$ cat src/rtl/sdram_rd_pkg.sv
// Shared types and helpers for the SDRAM burst read sequencer.
// Holds the FSM state type, the burstcount width rule and the byte-shift rule.
package sdram_rd_pkg;

  typedef enum logic [1:0] {
    IDLE    = 2'd0,
    ISSUE   = 2'd1,
    COLLECT = 2'd2,
    FINISH  = 2'd3
  } rd_state_e;

  // Avalon burstcount must be able to represent MAX_BURST itself.
  function automatic int burstcount_w(input int max_burst);
    return $clog2(max_burst) + 1;
  endfunction

  // Shift that converts a word count into a byte offset.
  function automatic int byte_shift(input int data_w);
    return $clog2(data_w / 8);
  endfunction

endpackage

$ cat src/rtl/sdram_rd_fifo.sv
// Synchronous output FIFO for the read sequencer; head word is visible combinationally.
// Asynchronous active-high reset and a synchronous flush clear the occupancy.
module sdram_rd_fifo #(
  parameter int  DATA_W = 32,
  parameter int  DEPTH  = 16,
  localparam int CNT_W  = $clog2(DEPTH + 1)
) (
  input  logic              clk,
  input  logic              reset,
  input  logic              flush,
  input  logic              push,
  input  logic [DATA_W-1:0] push_data,
  input  logic              pop,
  output logic [DATA_W-1:0] head_data,
  output logic              empty,
  output logic [CNT_W-1:0]  free_count
);

  localparam int PTR_W = (DEPTH > 1) ? $clog2(DEPTH) : 1;

  logic [DATA_W-1:0] mem [DEPTH];
  logic [PTR_W-1:0]  wr_ptr_reg;
  logic [PTR_W-1:0]  rd_ptr_reg;
  logic [CNT_W-1:0]  count_reg;
  logic              do_push;
  logic              do_pop;

  // Explicit wrap so non-power-of-two depths work too.
  function automatic logic [PTR_W-1:0] ptr_inc(input logic [PTR_W-1:0] p);
    return (p == PTR_W'(DEPTH - 1)) ? '0 : p + PTR_W'(1);
  endfunction

  assign do_push = push && (count_reg != CNT_W'(DEPTH));
  assign do_pop  = pop && (count_reg != '0);

  always_ff @(posedge clk) begin
    if (do_push) begin
      mem[wr_ptr_reg] <= push_data;
    end
  end

  always_ff @(posedge clk or posedge reset) begin
    if (reset) begin
      wr_ptr_reg <= '0;
      rd_ptr_reg <= '0;
      count_reg  <= '0;
    end else if (flush) begin
      wr_ptr_reg <= '0;
      rd_ptr_reg <= '0;
      count_reg  <= '0;
    end else begin
      if (do_push) wr_ptr_reg <= ptr_inc(wr_ptr_reg);
      if (do_pop)  rd_ptr_reg <= ptr_inc(rd_ptr_reg);
      case ({do_push, do_pop})
        2'b10:   count_reg <= count_reg + CNT_W'(1);
        2'b01:   count_reg <= count_reg - CNT_W'(1);
        default: count_reg <= count_reg;
      endcase
    end
  end

  assign head_data  = mem[rd_ptr_reg];
  assign empty      = (count_reg == '0);
  assign free_count = CNT_W'(DEPTH) - count_reg;

endmodule

$ cat src/rtl/sdram_read_sequencer.sv
// Avalon-MM burst reader that streams num_words words from base_addr through a small FIFO.
// Define SDRAM_RD_TIMEOUT_EN to build the read watchdog that sets the sticky error flag.
module sdram_read_sequencer
  import sdram_rd_pkg::*;
#(
  parameter int ADDR_W      = 32,
  parameter int DATA_W      = 32,
  parameter int LEN_W       = 16,
  parameter int MAX_BURST   = 8,
  parameter int FIFO_DEPTH  = 16,
  parameter int TIMEOUT_CYC = 1024
) (
  input  logic                                clk,
  input  logic                                reset,
  input  logic                                start,
  input  logic [ADDR_W-1:0]                   base_addr,
  input  logic [LEN_W-1:0]                    num_words,
  output logic                                busy,
  output logic                                done,
  output logic                                error,
  output logic [ADDR_W-1:0]                   avm_address,
  output logic                                avm_read,
  output logic [burstcount_w(MAX_BURST)-1:0]  avm_burstcount,
  input  logic                                avm_waitrequest,
  input  logic [DATA_W-1:0]                   avm_readdata,
  input  logic                                avm_readdatavalid,
  output logic [DATA_W-1:0]                   out_data,
  output logic                                out_valid,
  input  logic                                out_ready
);

  localparam int BC_W   = burstcount_w(MAX_BURST);
  localparam int BSHIFT = byte_shift(DATA_W);
  localparam int CNT_W  = $clog2(FIFO_DEPTH + 1);

  if (FIFO_DEPTH < MAX_BURST || TIMEOUT_CYC < 2 || DATA_W < 8) begin : g_bad_cfg
    $error("sdram_read_sequencer: inconsistent parameter set");
  end

  rd_state_e          state_reg;
  rd_state_e          state_next;
  logic [ADDR_W-1:0]  addr_reg;
  logic [LEN_W-1:0]   remaining_reg;
  logic [LEN_W-1:0]   rem_after;
  logic [BC_W-1:0]    burst_reg;
  logic [BC_W-1:0]    beat_reg;
  logic               busy_reg;
  logic               done_reg;
  logic               read_req;
  logic               issue_ack;
  logic               beat_in;
  logic               last_beat;
  logic               fifo_pop;
  logic               fifo_empty;
  logic [CNT_W-1:0]   free_count;
  logic               wd_fire;

  function automatic logic [BC_W-1:0] clip_burst(input logic [LEN_W-1:0] rem);
    if (rem >= LEN_W'(MAX_BURST)) return BC_W'(MAX_BURST);
    return BC_W'(rem);
  endfunction

  assign rem_after = remaining_reg - LEN_W'(burst_reg);

  always_ff @(posedge clk or posedge reset) begin
    if (reset) state_reg <= IDLE;
    else       state_reg <= state_next;
  end

  always_comb begin
    state_next = state_reg;
    case (state_reg)
      IDLE:    if (start) state_next = (num_words == '0) ? FINISH : ISSUE;
      ISSUE:   if (issue_ack) state_next = COLLECT;
      COLLECT: if (last_beat) state_next = (remaining_reg != '0) ? ISSUE : FINISH;
      FINISH:  if (fifo_empty) state_next = IDLE;
      default: state_next = IDLE;
    endcase
    if (wd_fire) state_next = IDLE;
  end

  // A burst is only requested once the FIFO can take all of it.
  always_comb begin
    read_req = 1'b0;
    if (state_reg == ISSUE && 32'(burst_reg) <= 32'(free_count)) read_req = 1'b1;
    issue_ack = read_req && !avm_waitrequest;
    beat_in   = (state_reg == COLLECT) && avm_readdatavalid;
    last_beat = beat_in && (beat_reg == BC_W'(1));
    fifo_pop  = !fifo_empty && out_ready;
  end

  always_ff @(posedge clk or posedge reset) begin
    if (reset) begin
      addr_reg      <= '0;
      remaining_reg <= '0;
      burst_reg     <= '0;
      beat_reg      <= '0;
      busy_reg      <= 1'b0;
      done_reg      <= 1'b0;
    end else begin
      done_reg <= 1'b0;
      case (state_reg)
        IDLE: if (start) begin
          addr_reg      <= (base_addr >> BSHIFT) << BSHIFT;
          remaining_reg <= num_words;
          burst_reg     <= clip_burst(num_words);
          busy_reg      <= 1'b1;
        end
        ISSUE: if (issue_ack) begin
          addr_reg      <= addr_reg + (ADDR_W'(burst_reg) << BSHIFT);
          remaining_reg <= rem_after;
          burst_reg     <= clip_burst(rem_after);
          beat_reg      <= burst_reg;
        end
        COLLECT: if (beat_in) beat_reg <= beat_reg - BC_W'(1);
        FINISH: if (fifo_empty) begin
          done_reg <= 1'b1;
          busy_reg <= 1'b0;
        end
        default: ;
      endcase
      if (wd_fire) begin
        done_reg <= 1'b1;
        busy_reg <= 1'b0;
      end
    end
  end

`ifdef SDRAM_RD_TIMEOUT_EN
  localparam int WD_W = $clog2(TIMEOUT_CYC + 1);

  logic [WD_W-1:0] wd_reg;
  logic            error_reg;
  logic            wd_run;
  logic            wd_kick;

  assign wd_run  = read_req || (state_reg == COLLECT);
  assign wd_kick = (read_req && !avm_waitrequest) || avm_readdatavalid;
  assign wd_fire = wd_run && !wd_kick && (wd_reg == WD_W'(TIMEOUT_CYC - 1));

  always_ff @(posedge clk or posedge reset) begin
    if (reset) begin
      wd_reg    <= '0;
      error_reg <= 1'b0;
    end else begin
      if (!wd_run || wd_kick || wd_fire) wd_reg <= '0;
      else                               wd_reg <= wd_reg + WD_W'(1);
      if (wd_fire)                             error_reg <= 1'b1;
      else if (state_reg == IDLE && start)     error_reg <= 1'b0;
    end
  end

  assign error = error_reg;
`else
  assign wd_fire = 1'b0;
  assign error   = 1'b0;
`endif

  sdram_rd_fifo #(
    .DATA_W (DATA_W),
    .DEPTH  (FIFO_DEPTH)
  ) u_fifo (
    .clk        (clk),
    .reset      (reset),
    .flush      (wd_fire),
    .push       (beat_in),
    .push_data  (avm_readdata),
    .pop        (fifo_pop),
    .head_data  (out_data),
    .empty      (fifo_empty),
    .free_count (free_count)
  );

  assign busy           = busy_reg;
  assign done           = done_reg;
  assign avm_address    = addr_reg;
  assign avm_burstcount = burst_reg;
  assign avm_read       = read_req;
  assign out_valid      = !fifo_empty;

endmodule

$ cat config.mk
export PLATFORM = ihp-sg13g2
export DESIGN_NAME = sdram_read_sequencer
export DESIGN_NICKNAME = d
export VERILOG_FILES = /design/src/rtl/sdram_rd_pkg.sv /design/src/rtl/sdram_rd_fifo.sv /design/src/rtl/sdram_read_sequencer.sv
export SDC_FILE = /design/constraint.sdc
export NUM_CORES = 1
export LEC_CHECK = 0
export BUFFER_PORTS_ARGS = -buffer_cell sg13g2_buf_2
export CORE_MARGIN = 20
export CORE_UTILIZATION = 40
export DETAILED_ROUTE_END_ITERATION = 16
export PLACE_DENSITY = 0.67
export SLEW_MARGIN = 40
export SYNTH_ARGS = -nofsm -noshare
export SYNTH_HDL_FRONTEND = slang
export SYNTH_HIERARCHICAL = 1
export SYNTH_SLANG_ARGS = --single-unit
$ cat constraint.sdc
create_clock -name clk -period 2.1 [get_ports clk]
set_clock_uncertainty 0.15 [all_clocks]
set_input_delay 0.105 -clock clk [delete_from_list [all_inputs] [get_ports clk]]
set_output_delay 0.105 -clock clk [all_outputs]
set_load 0.02 [all_outputs]
# --- Word level (Yosys, flattened, before mapping) ---
# Memory sizes are Yosys's and may differ from the RTL's.
# Cells that the tools add are included.
# W data, S select, Z words.
classes:
  reduce_logical: 22
  addsub: 8
  order_cmp: 3
  n_mux: 40
  eq_ne: 14
op_table:
  columns: ["cell", "count"]
  rows:
  - ["$mux W32", 2]
  - ["$pmux W32 S2", 1]
  - ["$mux W4", 10]
  - ["$add A32 B6 Y32", 1]
  - ["$ge A16 B4 Y1 const B", 2]
  - ["$mux W16", 2]
  - ["$pmux W16 S2", 1]
  - ["$logic_not A16 Y1", 1]
  - ["$pmux W4 S2", 2]
  - ["$reduce_bool A16 Y1", 1]
  - ["$sub A16 B4 Y16", 1]
  - ["$mux W1", 13]
  - ["$mux W2", 6]
  - ["$pmux W5 S2", 1]
  - ["$reduce_and A3 Y1", 3]
  - ["$add A4 B1 Y4 const B", 2]
  - ["$eq A4 B4 Y1 const B", 2]
  - ["$ne A2 B2 Y1 const B", 4]
  - ["$pmux W2 S4", 1]
  - ["$reduce_bool A2 Y1", 4]
  - ["$logic_and A1 B1 Y1", 7]
  - ["$eq A2 B2 Y1 const B", 3]
  - ["$add A5 B1 Y5 const B", 1]
  - ["$le A4 B5 Y1", 1]
  - ["13 further kinds", 15]
word_totals:
  inputBits: 86
  wordCells: 98
  reg_bits: 73
  output_inout_bits: 73
  n_memories: 1
  ram_bits: 512
mem_list:
  columns: ["memory", "depth", "word_bits", "rd", "rd_clocked_by_memory_dff", "write_ports", "line_no", "text"]
  rows:
  - ["u_fifo.mem", 16, 32, 1, 0, 1, "sdram_rd_fifo.sv:21", "logic [DATA_W-1:0] mem [DEPTH];"]

# --- Depth between registers and ports, before layout ---
# Gate-level depths: netlist (run 1).
logic_depth:
  depth_word: 10
  depth_mapped: 13
  mapped_depth_nobuf: 9

# --- By module ---
# Netlist (run 1), hierarchy kept.
by_module_without_submodules:
  columns: ["module", "n_inst", "cells_per_inst", "area_per_inst_um2", "seq_area_each_um2"]
  rows:
  - ["sdram_rd_fifo", 1, 1540, 45788.2, 25719.1]
  - ["sdram_read_sequencer", 1, 552, 7416.3, 2841.4]

# --- Worst setup path before layout (run 1) ---
# Ideal clock, no wire load.
synth_timing:
  kind: "reg2reg"
  startpoint: "reg u_fifo.count_reg[0]"
  endpoint: "reg addr_reg[26] (netlist: avm_address[26])"
  synth_period_minus_slack_ns: 1.906
  setup_ns: 0.116
  path_stages_with_launch: 13
  t_arrival_ns: 1.640
  required_ns: 1.834
  path_buffers: 4
  setup_slack_ns: 0.194
  path_cell_list: "dfrbpq_1 buf_16 nor3_1 xnor2_1 inv_1 a221oi_1 or4_1 buf_1 nand2_1 buf_2 buf_1 o21ai_1 and2_1"
synth_between:
  elab_chain_cells: 7
synth_lines:
  columns: ["element", "line_no", "text"]
  rows:
  - ["from (decl)", "sdram_rd_fifo.sv:24", "logic [CNT_W-1:0] count_reg;"]
  - ["from (signal assigned)", "sdram_rd_fifo.sv:55", "2'b10: count_reg <= count_reg + CNT_W'(1);"]
  - ["from (signal assigned)", "sdram_rd_fifo.sv:56", "2'b01: count_reg <= count_reg - CNT_W'(1);"]
  - ["from (signal assigned)", "sdram_rd_fifo.sv:57", "default: count_reg <= count_reg;"]
  - ["$sub A5 B5 Y5", "sdram_rd_fifo.sv:64", "assign free_count = CNT_W'(DEPTH) - count_reg;"]
  - ["named net free_count[3]", "sdram_read_sequencer.sv:55", "logic [CNT_W-1:0] free_count;"]
  - ["$le A4 B5 Y1", "sdram_read_sequencer.sv:85", "if (state_reg == ISSUE && 32'(burst_reg) <= 32'(free_count)) read_req = 1'b1;"]
  - ["$logic_and A1 B1 Y1", "sdram_read_sequencer.sv:85", null]
  - ["$mux W1", "sdram_read_sequencer.sv:85", null]
  - ["$logic_and A1 B1 Y1", "sdram_read_sequencer.sv:86", "issue_ack = read_req && !avm_waitrequest;"]
  - ["$ne A2 B2 Y1 (no source line)", null, null]
  - ["$reduce_and A3 Y1 (no source line)", null, null]
  - ["to (signal assigned)", "sdram_read_sequencer.sv:104", "addr_reg <= (base_addr >> BSHIFT) << BSHIFT;"]
  - ["to (signal assigned)", "sdram_read_sequencer.sv:110", "addr_reg <= addr_reg + (ADDR_W'(burst_reg) << BSHIFT);"]
  - ["to (decl)", "sdram_read_sequencer.sv:42", "logic [ADDR_W-1:0] addr_reg;"]
# The timed path passes the listed nets, and every way through them passes these cells.
# A chain may end at the register's enable or synchronous reset.

# --- Worst setup path after layout (run 1) ---
layout_timing:
  startpoint: "reg burst_reg[1] (netlist: avm_burstcount[1])"
  endpoint: "reg addr_reg[31] (netlist: avm_address[31])"
layout_between:
  elab_chain_cells: 6
  elab_cells_between_ends: 9
  cone_classes: "add/sub: 1; order compare: 1; eq/ne: 1; mux: 3; reduce/logical: 3"
layout_lines:
  columns: ["element", "line_no", "text"]
  rows:
  - ["from (decl)", "sdram_read_sequencer.sv:45", "logic [BC_W-1:0] burst_reg;"]
  - ["from (signal assigned)", "sdram_read_sequencer.sv:106", "burst_reg <= clip_burst(num_words);"]
  - ["from (signal assigned)", "sdram_read_sequencer.sv:112", "burst_reg <= clip_burst(rem_after);"]
  - ["branches (longest 6 deep; another with $add A32 B6 Y32)", null, null]
# Parallel ways; which one is timed is not known. The select of a mux whose other input is x is not followed.

==> results by group, run 1 <==
Run status
  – Outcome: finished with violations
  – Failing checks: fanout limit

Setup path
  – Critical Path Sink Type: flip-flop
  – Setup Crit Path Kind: flip-flop to flip-flop
  – CP bufs+invs: 1
  – Worst-path cell chain: a22oi_1, o21ai_1, nand4_1, nor4_2, buf_2, and4_1, mux2_1, a221oi_1
  – Startpoint types: flip-flop
  – Crit-path max FO: 6
  – FF-to-FF path depth: 8
  – CP Depth: 8
  – Cell family contributing the most delay on the critical path: simple AND/OR/NAND/NOR gates
  – Worst EP required: 2140 ps
  – Worst EP arrival: a little over 2000 ps
  – Slowest-stage cell, CP: dfrbpq_1
  – CP peak stage delay: roughly 250 ps

Power
  – NetSw: ~6.4 mW
  – Switching share of total power: between 20% and 30%
  – PD cells: 502 nW/um^2
  – IR drop worst, VDD: roughly 5.4 mV
  – Part of the power in combinational logic: between 10% and 20%
  – Clock share of power: 31.9%
  – Total power: 31.7 mW
  – Sequential group share of total power: between 50% and 60%
  – Leakage: around 4700 nW
  – Internal: between 20 and 30 mW

Die
  – Site Rows: 95
  – TAP cells: 0
  – Die Area: ~160000 sq um
  – Initial Util: 40.7%
  – Die H: a little over 400 um
  – Core Box Area: 131000 sq um
  – Die W: between 400 and 500 um
  – Io pins: 159

Cells and area
  – Final std cells w/o fill: just over 3000
  – Register area: ~29000 sq um
  – Fin area: around 63000 sq um
  – Ratio of cells with drive above 1 in the final layout: about an eighth
  – Area occupied by multi-input gates: approximately 21000 sq um
  – Largest register FFs: 512
  – # diodes: 0
  – Area grow syn2layout: 18.6%
  – Nets: 3104
  – Filler cells: just over 7000

Timing
  – Max-fanout violation count: 1
  – Worst slew pin tran: 486 ps
  – Fmax: 500 MHz
  – Final WS setup: about 100 ps
  – Endpoints failing setup: 0
  – Setup TNS: 0 ps
  – Max-slew violation count: 0
  – Slew headroom: between 80% and 90%
  – Final hold vios: 0
  – Post-layout min period: ~2000 ps
  – Tcrit/Tclk final: about 95%

Route
  – DRT Pass-1 Iters: 4
  – Initial DRC count: between 900 and 1000
  – Residual DRC: 0
  – Vias/cell: between 6 and 7
  – Final ANT Viol Nets: 0
  – Drt total wl: just over 100 mm
  – Via Count: approximately 19000
  – WL per Instance: around 34 um

Place
  – RePlAce Congestion: roughly 0.51
  – Pre-CTS WS: roughly 25 ps
  – HPWL after DPL: 76.4 mm
  – Port Buf Inserts: between 150 and 200
  – Placed Area: 57100 sq um
  – Placed insts: about 2800

Clocking
  – Clk buf depth: 3
  – Clock insertion delay at the later pin of the skew report: around 330 ps
  – TritonCTS clock tree: built
  – Clock slew at reported path FFs: about 30 ps
  – Clock tree sinks: 583
  – H-tree level count: 4
  – CTS root buf: buf_16
  – Num CTS Buffers: 90

Synthesis
  – Synth top area share: between 50% and 60%
  – YS warnings: 4
  – Syn_area_per_cell: between 20 and 30 sq um
  – Top cells by count, synth: dfrbpq_1 (583), mux2_1 (536), mux4_1 (147)
  – Top post-synthesis cells by area: dfrbpq_1 (54%), mux2_1 (18%), mux4_1 (11%), buf_16 (2.9%), o21ai_1 (1.7%)
  – Cells after synthesis: about 2100
  – Synth cell types: 38
  – Most common cell in the netlist: dfrbpq_1
  – Cell Area, Synth: 53200 sq um
  – Sequential fraction of the synthesis area: 53.7%
  – Dominant synthesized flop cell: dfrbpq_1
  – Synthesis-stage register bit count: a little under 600
  – Synth area leader: dfrbpq_1

GRT
  – Vias in the first global route: 20300
  – Global-route wire length before repair: between 150 and 200 mm
  – Final global-route overflow total: 0
  – Largest net degree at the start of global routing: 17
  – Global Route Usage Sum: 8.00%
  – Antenna violations before repair: 0

Worst hold path
  – Worst hold path class: primary input to flip-flop
  – Hold Path Cell Cnt: 5

Run
  – Max Cap Viol: 0
repair_timing:
action,CTS,global route
setup endpoints to repair,12,55
resized for setup,8,13
pin swaps,0,11
hold endpoints to repair,393,0
setup buffers,0,11
hold buffers,86,0
worst paths after layout:
check / start / endpoint / slack, ps
worst min-delay path: out_ready / u_fifo/count_reg[3]$_DFFE_PP0P_ / 90
worst max-delay path: avm_burstcount[1]$_DFFE_PP0P_ / avm_address[31]$_DFFE_PP0P_ / 100
worst max register to register: avm_burstcount[1]$_DFFE_PP0P_ / avm_address[31]$_DFFE_PP0P_ / 100
max in group asynchronous: reset / avm_address[14]$_DFFE_PP0P_ / 770
min in group asynchronous: reset / avm_burstcount[1]$_DFFE_PP0P_ / 330
worst min register to register: beat_reg[0]$_DFFE_PP0P_ / beat_reg[0]$_DFFE_PP0P_ / 150
per-stage QoR:
stage          utilization, %  hold slack, ps
2_1_floorplan               -            62.6
3_3_place_gp             43.7             139
3_5_place_dp             43.7             143
4_1_cts                  48.1            32.9
5_1_grt                  48.3            17.0
6_report                 48.3            91.6
cell usage in the layout, fill, tap and decap left out, types with 18 or more instances in the layout:
| master | n |
|---|---|
| tiehi | 512 |
| buf_1 | 204 |
| mux4_1 | 147 |
| and2_1 | 20 |
| mux2_1 | 536 |
| a221oi_1 | 19 |
| buf_2 | 228 |
| buf_4 | 27 |
| nor2_1 | 50 |
| a22oi_1 | 25 |
| nand3_1 | 36 |
| nand4_1 | 18 |
| nand2b_1 | 18 |
| a21oi_1 | 63 |
| buf_16 | 97 |
| o21ai_1 | 99 |
| nand2_1 | 48 |
| dlygate4sd3_1 | 86 |
| dfrbpq_1 | 580 |
| inv_1 | 55 |
| nor3_1 | 30 |
tightest hold or removal path: stages:
cell	delay, ps
buf_2	50
nor2b_1	110
buf_1	130
nand3_1	60
a221oi_1	60
layer usage:
layer   global-route usage (%)  wire, um  vias up
Metal2                    19.4     54800     8683
Metal1                       -         -     9588
Metal3                    13.0     45200      384
Metal5                       0        10        -
Metal4                   0.234      2230        4
power by group through the flow:
stage	Combinational (mW)	Clock, mW	Sequential [mW]
floorplan	2.85	0	17.2
global placement	4.22	0	17.2
detailed placement	4.31	0	17.2
CTS	4.46	10.2	17.1
global route	4.92	10.6	17.2
finish	4.48	10.1	17.1
kinds of logic after synthesis:
family,synth area share (%)
multiplexers,28.8
flip-flops,53.7
AND/OR/NAND/NOR,5.29
buffers and inverters,7.76
AO/OA/AOI/OAI,4.06
XOR/XNOR,0.382
other,0.0273
area by class of cell:
cell class | count | area share [%]
sequential | 583 | 45.3
tie | 516 | 5.93
clock inverter | 1 | 0.00862
inverter | 56 | 0.489
timing repair buffer | 555 | 8.84
multi-input combinational | 1216 | 32.5
clock buffer | 97 | 6.97
Note: power is estimated with default switching activity, not from simulation.
==> run 2, diff against run 1 <==
- CELL_PAD_IN_SITES_DETAIL_PLACEMENT: not set -> 0
- CELL_PAD_IN_SITES_GLOBAL_PLACEMENT: not set -> 1
- CORE_MARGIN: 20 -> not set
- PLACE_DENSITY: 0.67 -> 0.74
==> run 2 against run 1 <==
Against the previous run:
- the flow still finishes with violations (fanout limit)
- setup slack lost 93 ps
- fmax shrank 4.5%
- critical path depth grew 1
- first-iteration DRC count shrank 9.3%
==> results by group, run 2 (same netlist as run 1, synthesis figures left out) <==
Run status
  – Outcome: finished with violations (unchanged)
  – Failing checks: fanout limit (unchanged)

Die
  – Die W: 400 um (was 405 um)
  – Die Area: 160000 sq um (was 164000 sq um)
  – Initial Util: 40.2% (was 40.7%)
  – Core Box Area: 132000 sq um (was 131000 sq um)
  – Site Rows: 96 (was 95)
  – Io pins: 159 (unchanged)
  – Die H: 400 um (was 405 um)
  – TAP cells: 0 (unchanged)

Cells and area
  – Nets: 3118 (was 3104)
  – Ratio of cells with drive above 1 in the final layout: 12.8% (was 12.6%)
  – Core Util, Final: 47.9% (was 48.3%)
  – Largest register FFs: 512 (unchanged)
  – # diodes: 0 (unchanged)
  – Most frequent cells in the layout: dfrbpq_1 (580), mux2_1 (536), tiehi (512) (unchanged)
  – Area grow syn2layout: 19.0% (was 18.6%)
  – Commonest non-fill, non-tap cell in the layout: dfrbpq_1 (unchanged)

Setup path
  – Critical Path Sink Type: flip-flop (unchanged)
  – CP startpoint: avm_burstcount[1]$_DFFE_PP0P_ (unchanged)
  – FF-to-FF path depth: 9 (was 8)
  – Worst EP arrival: 2130 ps (was 2040 ps)
  – Reg-to-Reg End: avm_burstcount[1]$_DFFE_PP0P_ (was avm_address[31]$_DFFE_PP0P_)
  – Crit-path max FO: 6 (unchanged)
  – Launching point of the worst reg2reg path: avm_burstcount[1]$_DFFE_PP0P_ (unchanged)
  – Setup Crit Path Kind: flip-flop to flip-flop (unchanged)
  – Startpoint types: flip-flop (unchanged)
  – Worst EP required: 2140 ps (about the same)
  – R2R setup slack: 7 ps (was 100 ps)

Timing
  – Tcrit/Tclk final: 99.7% (was 95.2%)
  – RSZ-0062 raised after global routing: yes
  – Final hold vios: 0 (unchanged)
  – Worst slew pin tran: 463 ps (was 486 ps)
  – Setup TNS: 0 ps (unchanged)
  – Max-slew violation count: 0 (unchanged)
  – Endpoints failing setup: 0 (unchanged)
  – Slew headroom: 81.5% (was 80.6%)
  – Final WS setup: 7.26 ps (was 101 ps)
  – Fmax: 478 MHz (was 500 MHz)
  – Max-fanout violation count: 1 (unchanged)
  – Post-layout min period: 2090 ps (was 2000 ps)

Clocking
  – TritonCTS clock tree: built (unchanged)
  – Num CTS Buffers: 90 (unchanged)
  – Clock tree sinks: 583 (unchanged)
  – Clock insertion delay at the later pin of the skew report: 330 ps (about the same)
  – H-tree level count: 4 (unchanged)
  – Clock slew at reported path FFs: 30 ps (about the same)
  – CTS root buf: buf_16 (unchanged)
  – Clk buf depth: 3 (unchanged)

Power
  – Internal: 25.3 mW (about the same)
  – Sequential group share of total power: 54.0% (about the same)
  – IR drop worst, VDD: 9.43 mV (was 5.36 mV)
  – Part of the power in combinational logic: 14.1% (about the same)
  – PD cells: 500 nW/um^2 (was 502 nW/um^2)
  – Total power: 31.7 mW (about the same)
  – Leakage: 4760 nW (was 4670 nW)
  – NetSw: 6.39 mW (was 6.38 mW)
  – Clock share of power: 31.9% (about the same)
  – Switching share of total power: 20.2% (about the same)

Route
  – Residual DRC: 0 (unchanged)
  – Final ANT Viol Nets: 0 (unchanged)
  – Via Count: 18700 (about the same)
  – DRT Pass-1 Iters: 5 (was 4)
  – Initial DRC count: 892 (was 983)
  – Vias/cell: 6.16 (was 6.17)
  – Drt total wl: 104 mm (was 102 mm)
  – WL per Instance: 34.2 um (was 33.8 um)

Worst hold path
  – Hold Startpoint: avm_readdata[6] (was out_ready)
  – WHS Endpoint: u_fifo/mem[13][6]$_DFFE_PP_ (was u_fifo/count_reg[3]$_DFFE_PP0P_)
  – Worst hold path class: primary input to flip-flop (unchanged)
  – Hold Path Cell Cnt: 3 (was 5)

Place
  – RePlAce Congestion: 0.468 (was 0.508)
  – Pre-CTS WS: -69.5 ps (was 25.3 ps)
  – Port Buf Inserts: 153 (unchanged)
  – HPWL after DPL: 75.9 mm (was 76.4 mm)

Run
  – Max Cap Viol: 0 (unchanged)

GRT
  – Vias in the first global route: 20000 (was 20300)
  – Largest net degree at the start of global routing: 17 (unchanged)
  – Antenna violations before repair: 0 (unchanged)
  – Global Route Usage Sum: 8.32% (was 8.00%)
  – Final global-route overflow total: 0 (unchanged)
  – Global-route wire length before repair: 155 mm (about the same)
-- run 2: cell count changes in the layout (fill, tap and decap cells not counted), moves of 3 or more --
| cell | previous run | this run |
|---|---|---|
| buf_1 | 204 | 216 |
| buf_8 | 10 | 19 |
| dlygate4sd3_1 | 86 | 82 |
| and4_1 | 11 | 8 |
| and4_2 | 0 | 3 |
-- run 2: routing by layer --
layer   vias to the layer above  wire length [um]  GRT usage, %
Metal3                      271             47200          13.8
Metal2                     8828             55400          20.0
Metal4                        0              1390        0.0183
Metal5                        -                 0             0
Metal1                     9621                 -             -
-- run 2: power by group through the flow --
stage | clock (mW) | combinational (mW) | sequential, mW
floorplan | 0 | 2.85 | 17.2
global placement | 0 | 4.22 | 17.2
detailed placement | 0 | 4.29 | 17.2
CTS | 10.2 | 4.42 | 17.1
global route | 10.6 | 4.90 | 17.2
finish | 10.1 | 4.45 | 17.1
-- run 2: final cells by class --
cell class	count	area, sq um
Sequential cell	583	28600
Tie cell	516	3740
Timing Repair Buffer	569	5780
Clock inverter	1	5.44
Inverter	56	307
Multi-Input combinational cell	1216	20500
Clock buffer	97	4400
Fill cell	7142	68900
-- run 2: worst max-delay path, cell delays in order (launching register included) --
cell	delay, ps
dfrbpq_1	240
buf_1	140
nor2b_1	100
a221oi_1	250
a21o_1	230
a21oi_1	170
a221oi_1	240
nand4_1	200
buf_4	130
o21ai_1	110
-- run 2: how the worst max path moves through the flow --
stage	to	slack, ps	depth (start not counted)
2_1_floorplan	avm_address[26]$_DFFE_PP0P_	190	12
5_1_grt	avm_burstcount[1]$_DFFE_PP0P_	-80	9
3_3_place_gp	u_fifo/mem[3][13]$_DFFE_PP_	-40	9
4_1_cts	u_fifo/mem[10][14]$_DFFE_PP_	0.2	8
3_5_place_dp	u_fifo/mem[3][16]$_DFFE_PP_	-70	9
6_report	avm_burstcount[1]$_DFFE_PP0P_	7	9
-- run 2: what timing repair did --
| item | in CTS | in global routing |
|---|---|---|
| cloned | 0 | 0 |
| resized for setup | 5 | 13 |
| pin swaps | 2 | 14 |
| hold endpoints to repair | 379 | 0 |
| endpoints found under the setup margin | 58 | 200 |
| hold buffers | 82 | 0 |
| setup buffers | 4 | 28 |
-- run 2: per-stage QoR --
step | cell area, sq um | std cells | hold slack [ps]
final | 63300 | 3038 | 44.7
after global routing | 63300 | 3038 | 49.3
after CTS | 63000 | 3010 | 15.6
after detailed placement | 57200 | 2826 | 145
after global placement | 57200 | 2826 | 136
after floorplan | 56900 | 2606 | 62.6
==> run 3, diff against run 2 <==
- CORE_UTILIZATION: 40 -> 47
- PLACE_DENSITY: 0.74 -> 0.83
- SKIP_CTS_REPAIR_TIMING: not set -> 1
- clock period: 2.1 -> 2 ns (I/O delays scaled with it)
==> run 3 against run 2 <==
Against the previous run:
- non-clock buffer count grew 18
- the run still ends with fanout limit unresolved
- critical endpoint is now avm_address[13]$_DFFE_PP0P_
- final cell count grew 0.59%
- via count grew 1.1%
- total power grew 5.1%
- routed wire length shrank 1.3%
- setup slack gained 78 ps
==> results by group, run 3 (same netlist as run 1, synthesis figures left out) <==
Worst hold path
  – Hold Path Cell Cnt: 5 (was 3)
  – Hold Startpoint: out_ready (was avm_readdata[6])
  – Worst hold path class: primary input to flip-flop (unchanged)
  – WHS Endpoint: u_fifo/count_reg[3]$_DFFE_PP0P_ (was u_fifo/mem[13][6]$_DFFE_PP_)

Cells and area
  – Largest register FFs: 512 (unchanged)
  – Most frequent cells in the layout: dfrbpq_1 (581), mux2_1 (536), tiehi (512) (was dfrbpq_1 (580), mux2_1 (536), tiehi (512))
  – Nets: 3136 (was 3118)
  – # diodes: 0 (unchanged)
  – Ratio of cells with drive above 1 in the final layout: 13.4% (was 12.8%)
  – Fin area: 63800 sq um (was 63300 sq um)
  – Area grow syn2layout: 19.9% (was 19.0%)
  – Commonest non-fill, non-tap cell in the layout: dfrbpq_1 (unchanged)
  – Final std cells w/o fill: 3056 (was 3038)
  – Filler cells: 5387 (was 7142)

Timing
  – Endpoints failing setup: 0 (unchanged)
  – Final hold vios: 0 (unchanged)
  – Post-layout min period: 1910 ps (was 2090 ps)
  – Max-slew violation count: 0 (unchanged)
  – Fmax: 522 MHz (was 478 MHz)
  – Setup TNS: 0 ps (unchanged)
  – Slew headroom: 81.4% (was 81.5%)
  – Min Hold Slack: 111 ps (was 44.7 ps)
  – Worst slew pin tran: 466 ps (was 463 ps)
  – Tcrit/Tclk final: 95.7% (was 99.7%)
  – Max-fanout violation count: 1 (unchanged)

Place
  – Port Buf Inserts: 153 (unchanged)
  – RePlAce Congestion: 0.468 (about the same)
  – Placed Area: 57600 sq um (was 57200 sq um)
  – HPWL after DPL: 74.9 mm (was 75.9 mm)
  – Placed insts: 2848 (was 2826)

Die
  – Die Area: 138000 sq um (was 160000 sq um)
  – Io pins: 159 (unchanged)
  – Die W: 371 um (was 400 um)
  – Core Box Area: 112000 sq um (was 132000 sq um)
  – Initial Util: 47.6% (was 40.2%)
  – Site Rows: 88 (was 96)
  – Die H: 371 um (was 400 um)
  – TAP cells: 0 (unchanged)

Setup path
  – FF-to-FF path depth: 10 (was 9)
  – Reg-to-Reg End: avm_address[13]$_DFFE_PP0P_ (was avm_burstcount[1]$_DFFE_PP0P_)
  – Crit-path max FO: 6 (unchanged)
  – Worst EP required: 2030 ps (was 2140 ps)
  – CP startpoint: u_fifo/count_reg[2]$_DFFE_PP0P_ (was avm_burstcount[1]$_DFFE_PP0P_)
  – R2R setup slack: 90 ps (was 7 ps)
  – Setup Crit Path Kind: flip-flop to flip-flop (unchanged)
  – Launching point of the worst reg2reg path: u_fifo/count_reg[2]$_DFFE_PP0P_ (was avm_burstcount[1]$_DFFE_PP0P_)
  – Critical Path Sink Type: flip-flop (unchanged)
  – Startpoint types: flip-flop (unchanged)
  – Worst EP arrival: 1950 ps (was 2130 ps)

GRT
  – Global-route wire length before repair: 152 mm (was 155 mm)
  – Final global-route overflow total: 0 (unchanged)
  – Vias in the first global route: 20000 (about the same)
  – Largest net degree at the start of global routing: 17 (unchanged)
  – Global Route Usage Sum: 9.42% (was 8.32%)
  – Antenna violations before repair: 0 (unchanged)

Route
  – Metal3 wire length: 45.3 mm (was 47.2 mm)
  – Via Count: 18900 (was 18700)
  – Wl on Metal2: 55.1 mm (was 55.4 mm)
  – Residual DRC: 0 (unchanged)
  – Vias/cell: 6.20 (was 6.16)
  – WL per Instance: 33.6 um (was 34.2 um)
  – DRT Pass-1 Iters: 4 (was 5)
  – Metal4 Wirelength: 2.12 mm (was 1.39 mm)
  – Final ANT Viol Nets: 0 (unchanged)
  – Drt total wl: 103 mm (was 104 mm)
  – Initial DRC count: 899 (was 892)

Clocking
  – Num CTS Buffers: 90 (unchanged)
  – TritonCTS clock tree: built (unchanged)
  – Clk buf depth: 3 (unchanged)
  – H-tree level count: 4 (unchanged)
  – CTS root buf: buf_16 (unchanged)
  – Clock slew at reported path FFs: 30 ps (about the same)
  – Clock tree sinks: 583 (unchanged)
  – Clock insertion delay at the later pin of the skew report: 340 ps (was 330 ps)

Power
  – Leakage: 3490 nW (was 4760 nW)
  – Total power: 33.3 mW (was 31.7 mW)
  – IR drop worst, VDD: 7.30 mV (was 9.43 mV)
  – PD cells: 522 nW/um^2 (was 500 nW/um^2)

Run
  – Max Cap Viol: 0 (unchanged)

Run status
  – Failing checks: fanout limit (unchanged)
  – Outcome: finished with violations (unchanged)
run 3: changes by cell type in the layout (fill, tap and decap cells not counted), moves of 4 or more:
cell,previous run,this run
buf_8,19,33
buf_2,226,220
buf_4,26,39
buf_1,216,212
run 3: worst max-delay path by stage:
stage,endpoint,slack (ps),cells past startpoint
floorplan,avm_address[26]$_DFFE_PP0P_,90,12
global placement,u_fifo/mem[2][5]$_DFFE_PP_,-80,8
detailed placement,u_fifo/mem[2][21]$_DFFE_PP_,-100,8
CTS,out_data[30],-310,6
global route,avm_address[9]$_DFFE_PP0P_,-30,11
finish,avm_address[13]$_DFFE_PP0P_,90,10
run 3: critical path, stage by stage (launching register included):
cell and delay [ps]:
dfrbpq_1 240, buf_1 150, xnor2_1 130, nor2b_1 140, o21ai_1 60, o21ai_1 90, or4_1 190, nand2_1 120
buf_1 170, buf_2 140, a221oi_1 190
run 3: per-stage QoR:
stage / utilization (%) / setup WS [ps]
2_1_floorplan: - / 94.0
3_3_place_gp: 51.6 / -82.7
3_5_place_dp: 51.6 / -96.3
4_1_cts: 55.5 / -311
5_1_grt: 57.1 / -32.1
6_report: 57.1 / 85.7
run 3: power by group:
group | internal (mW) | switching (mW)
Clock | 7.04 | 3.55
Combinational | 2.13 | 2.63
Sequential | 17.4 | 0.545
Total | 26.5 | 6.73
run 3: layout make-up:
class                   count  area, sq um  area share, %
multi-input cells        1216        20500           32.2
inverters                  56          307          0.481
flip-flops and latches    583        28600           44.8
clock inverters             1         5.44        0.00853
clock buffers              97         4400           6.90
tie cells                 516         3740           5.87
repair buffers            587         6260           9.82
run 3: metal layers:
metal	global-route usage, %	vias up	part of all wire, %
Metal1	-	9660	-
Metal2	23.1	8938	54
Metal3	15.2	333	44
Metal4	0.0883	3	2.1
Metal5	0	-	0.023
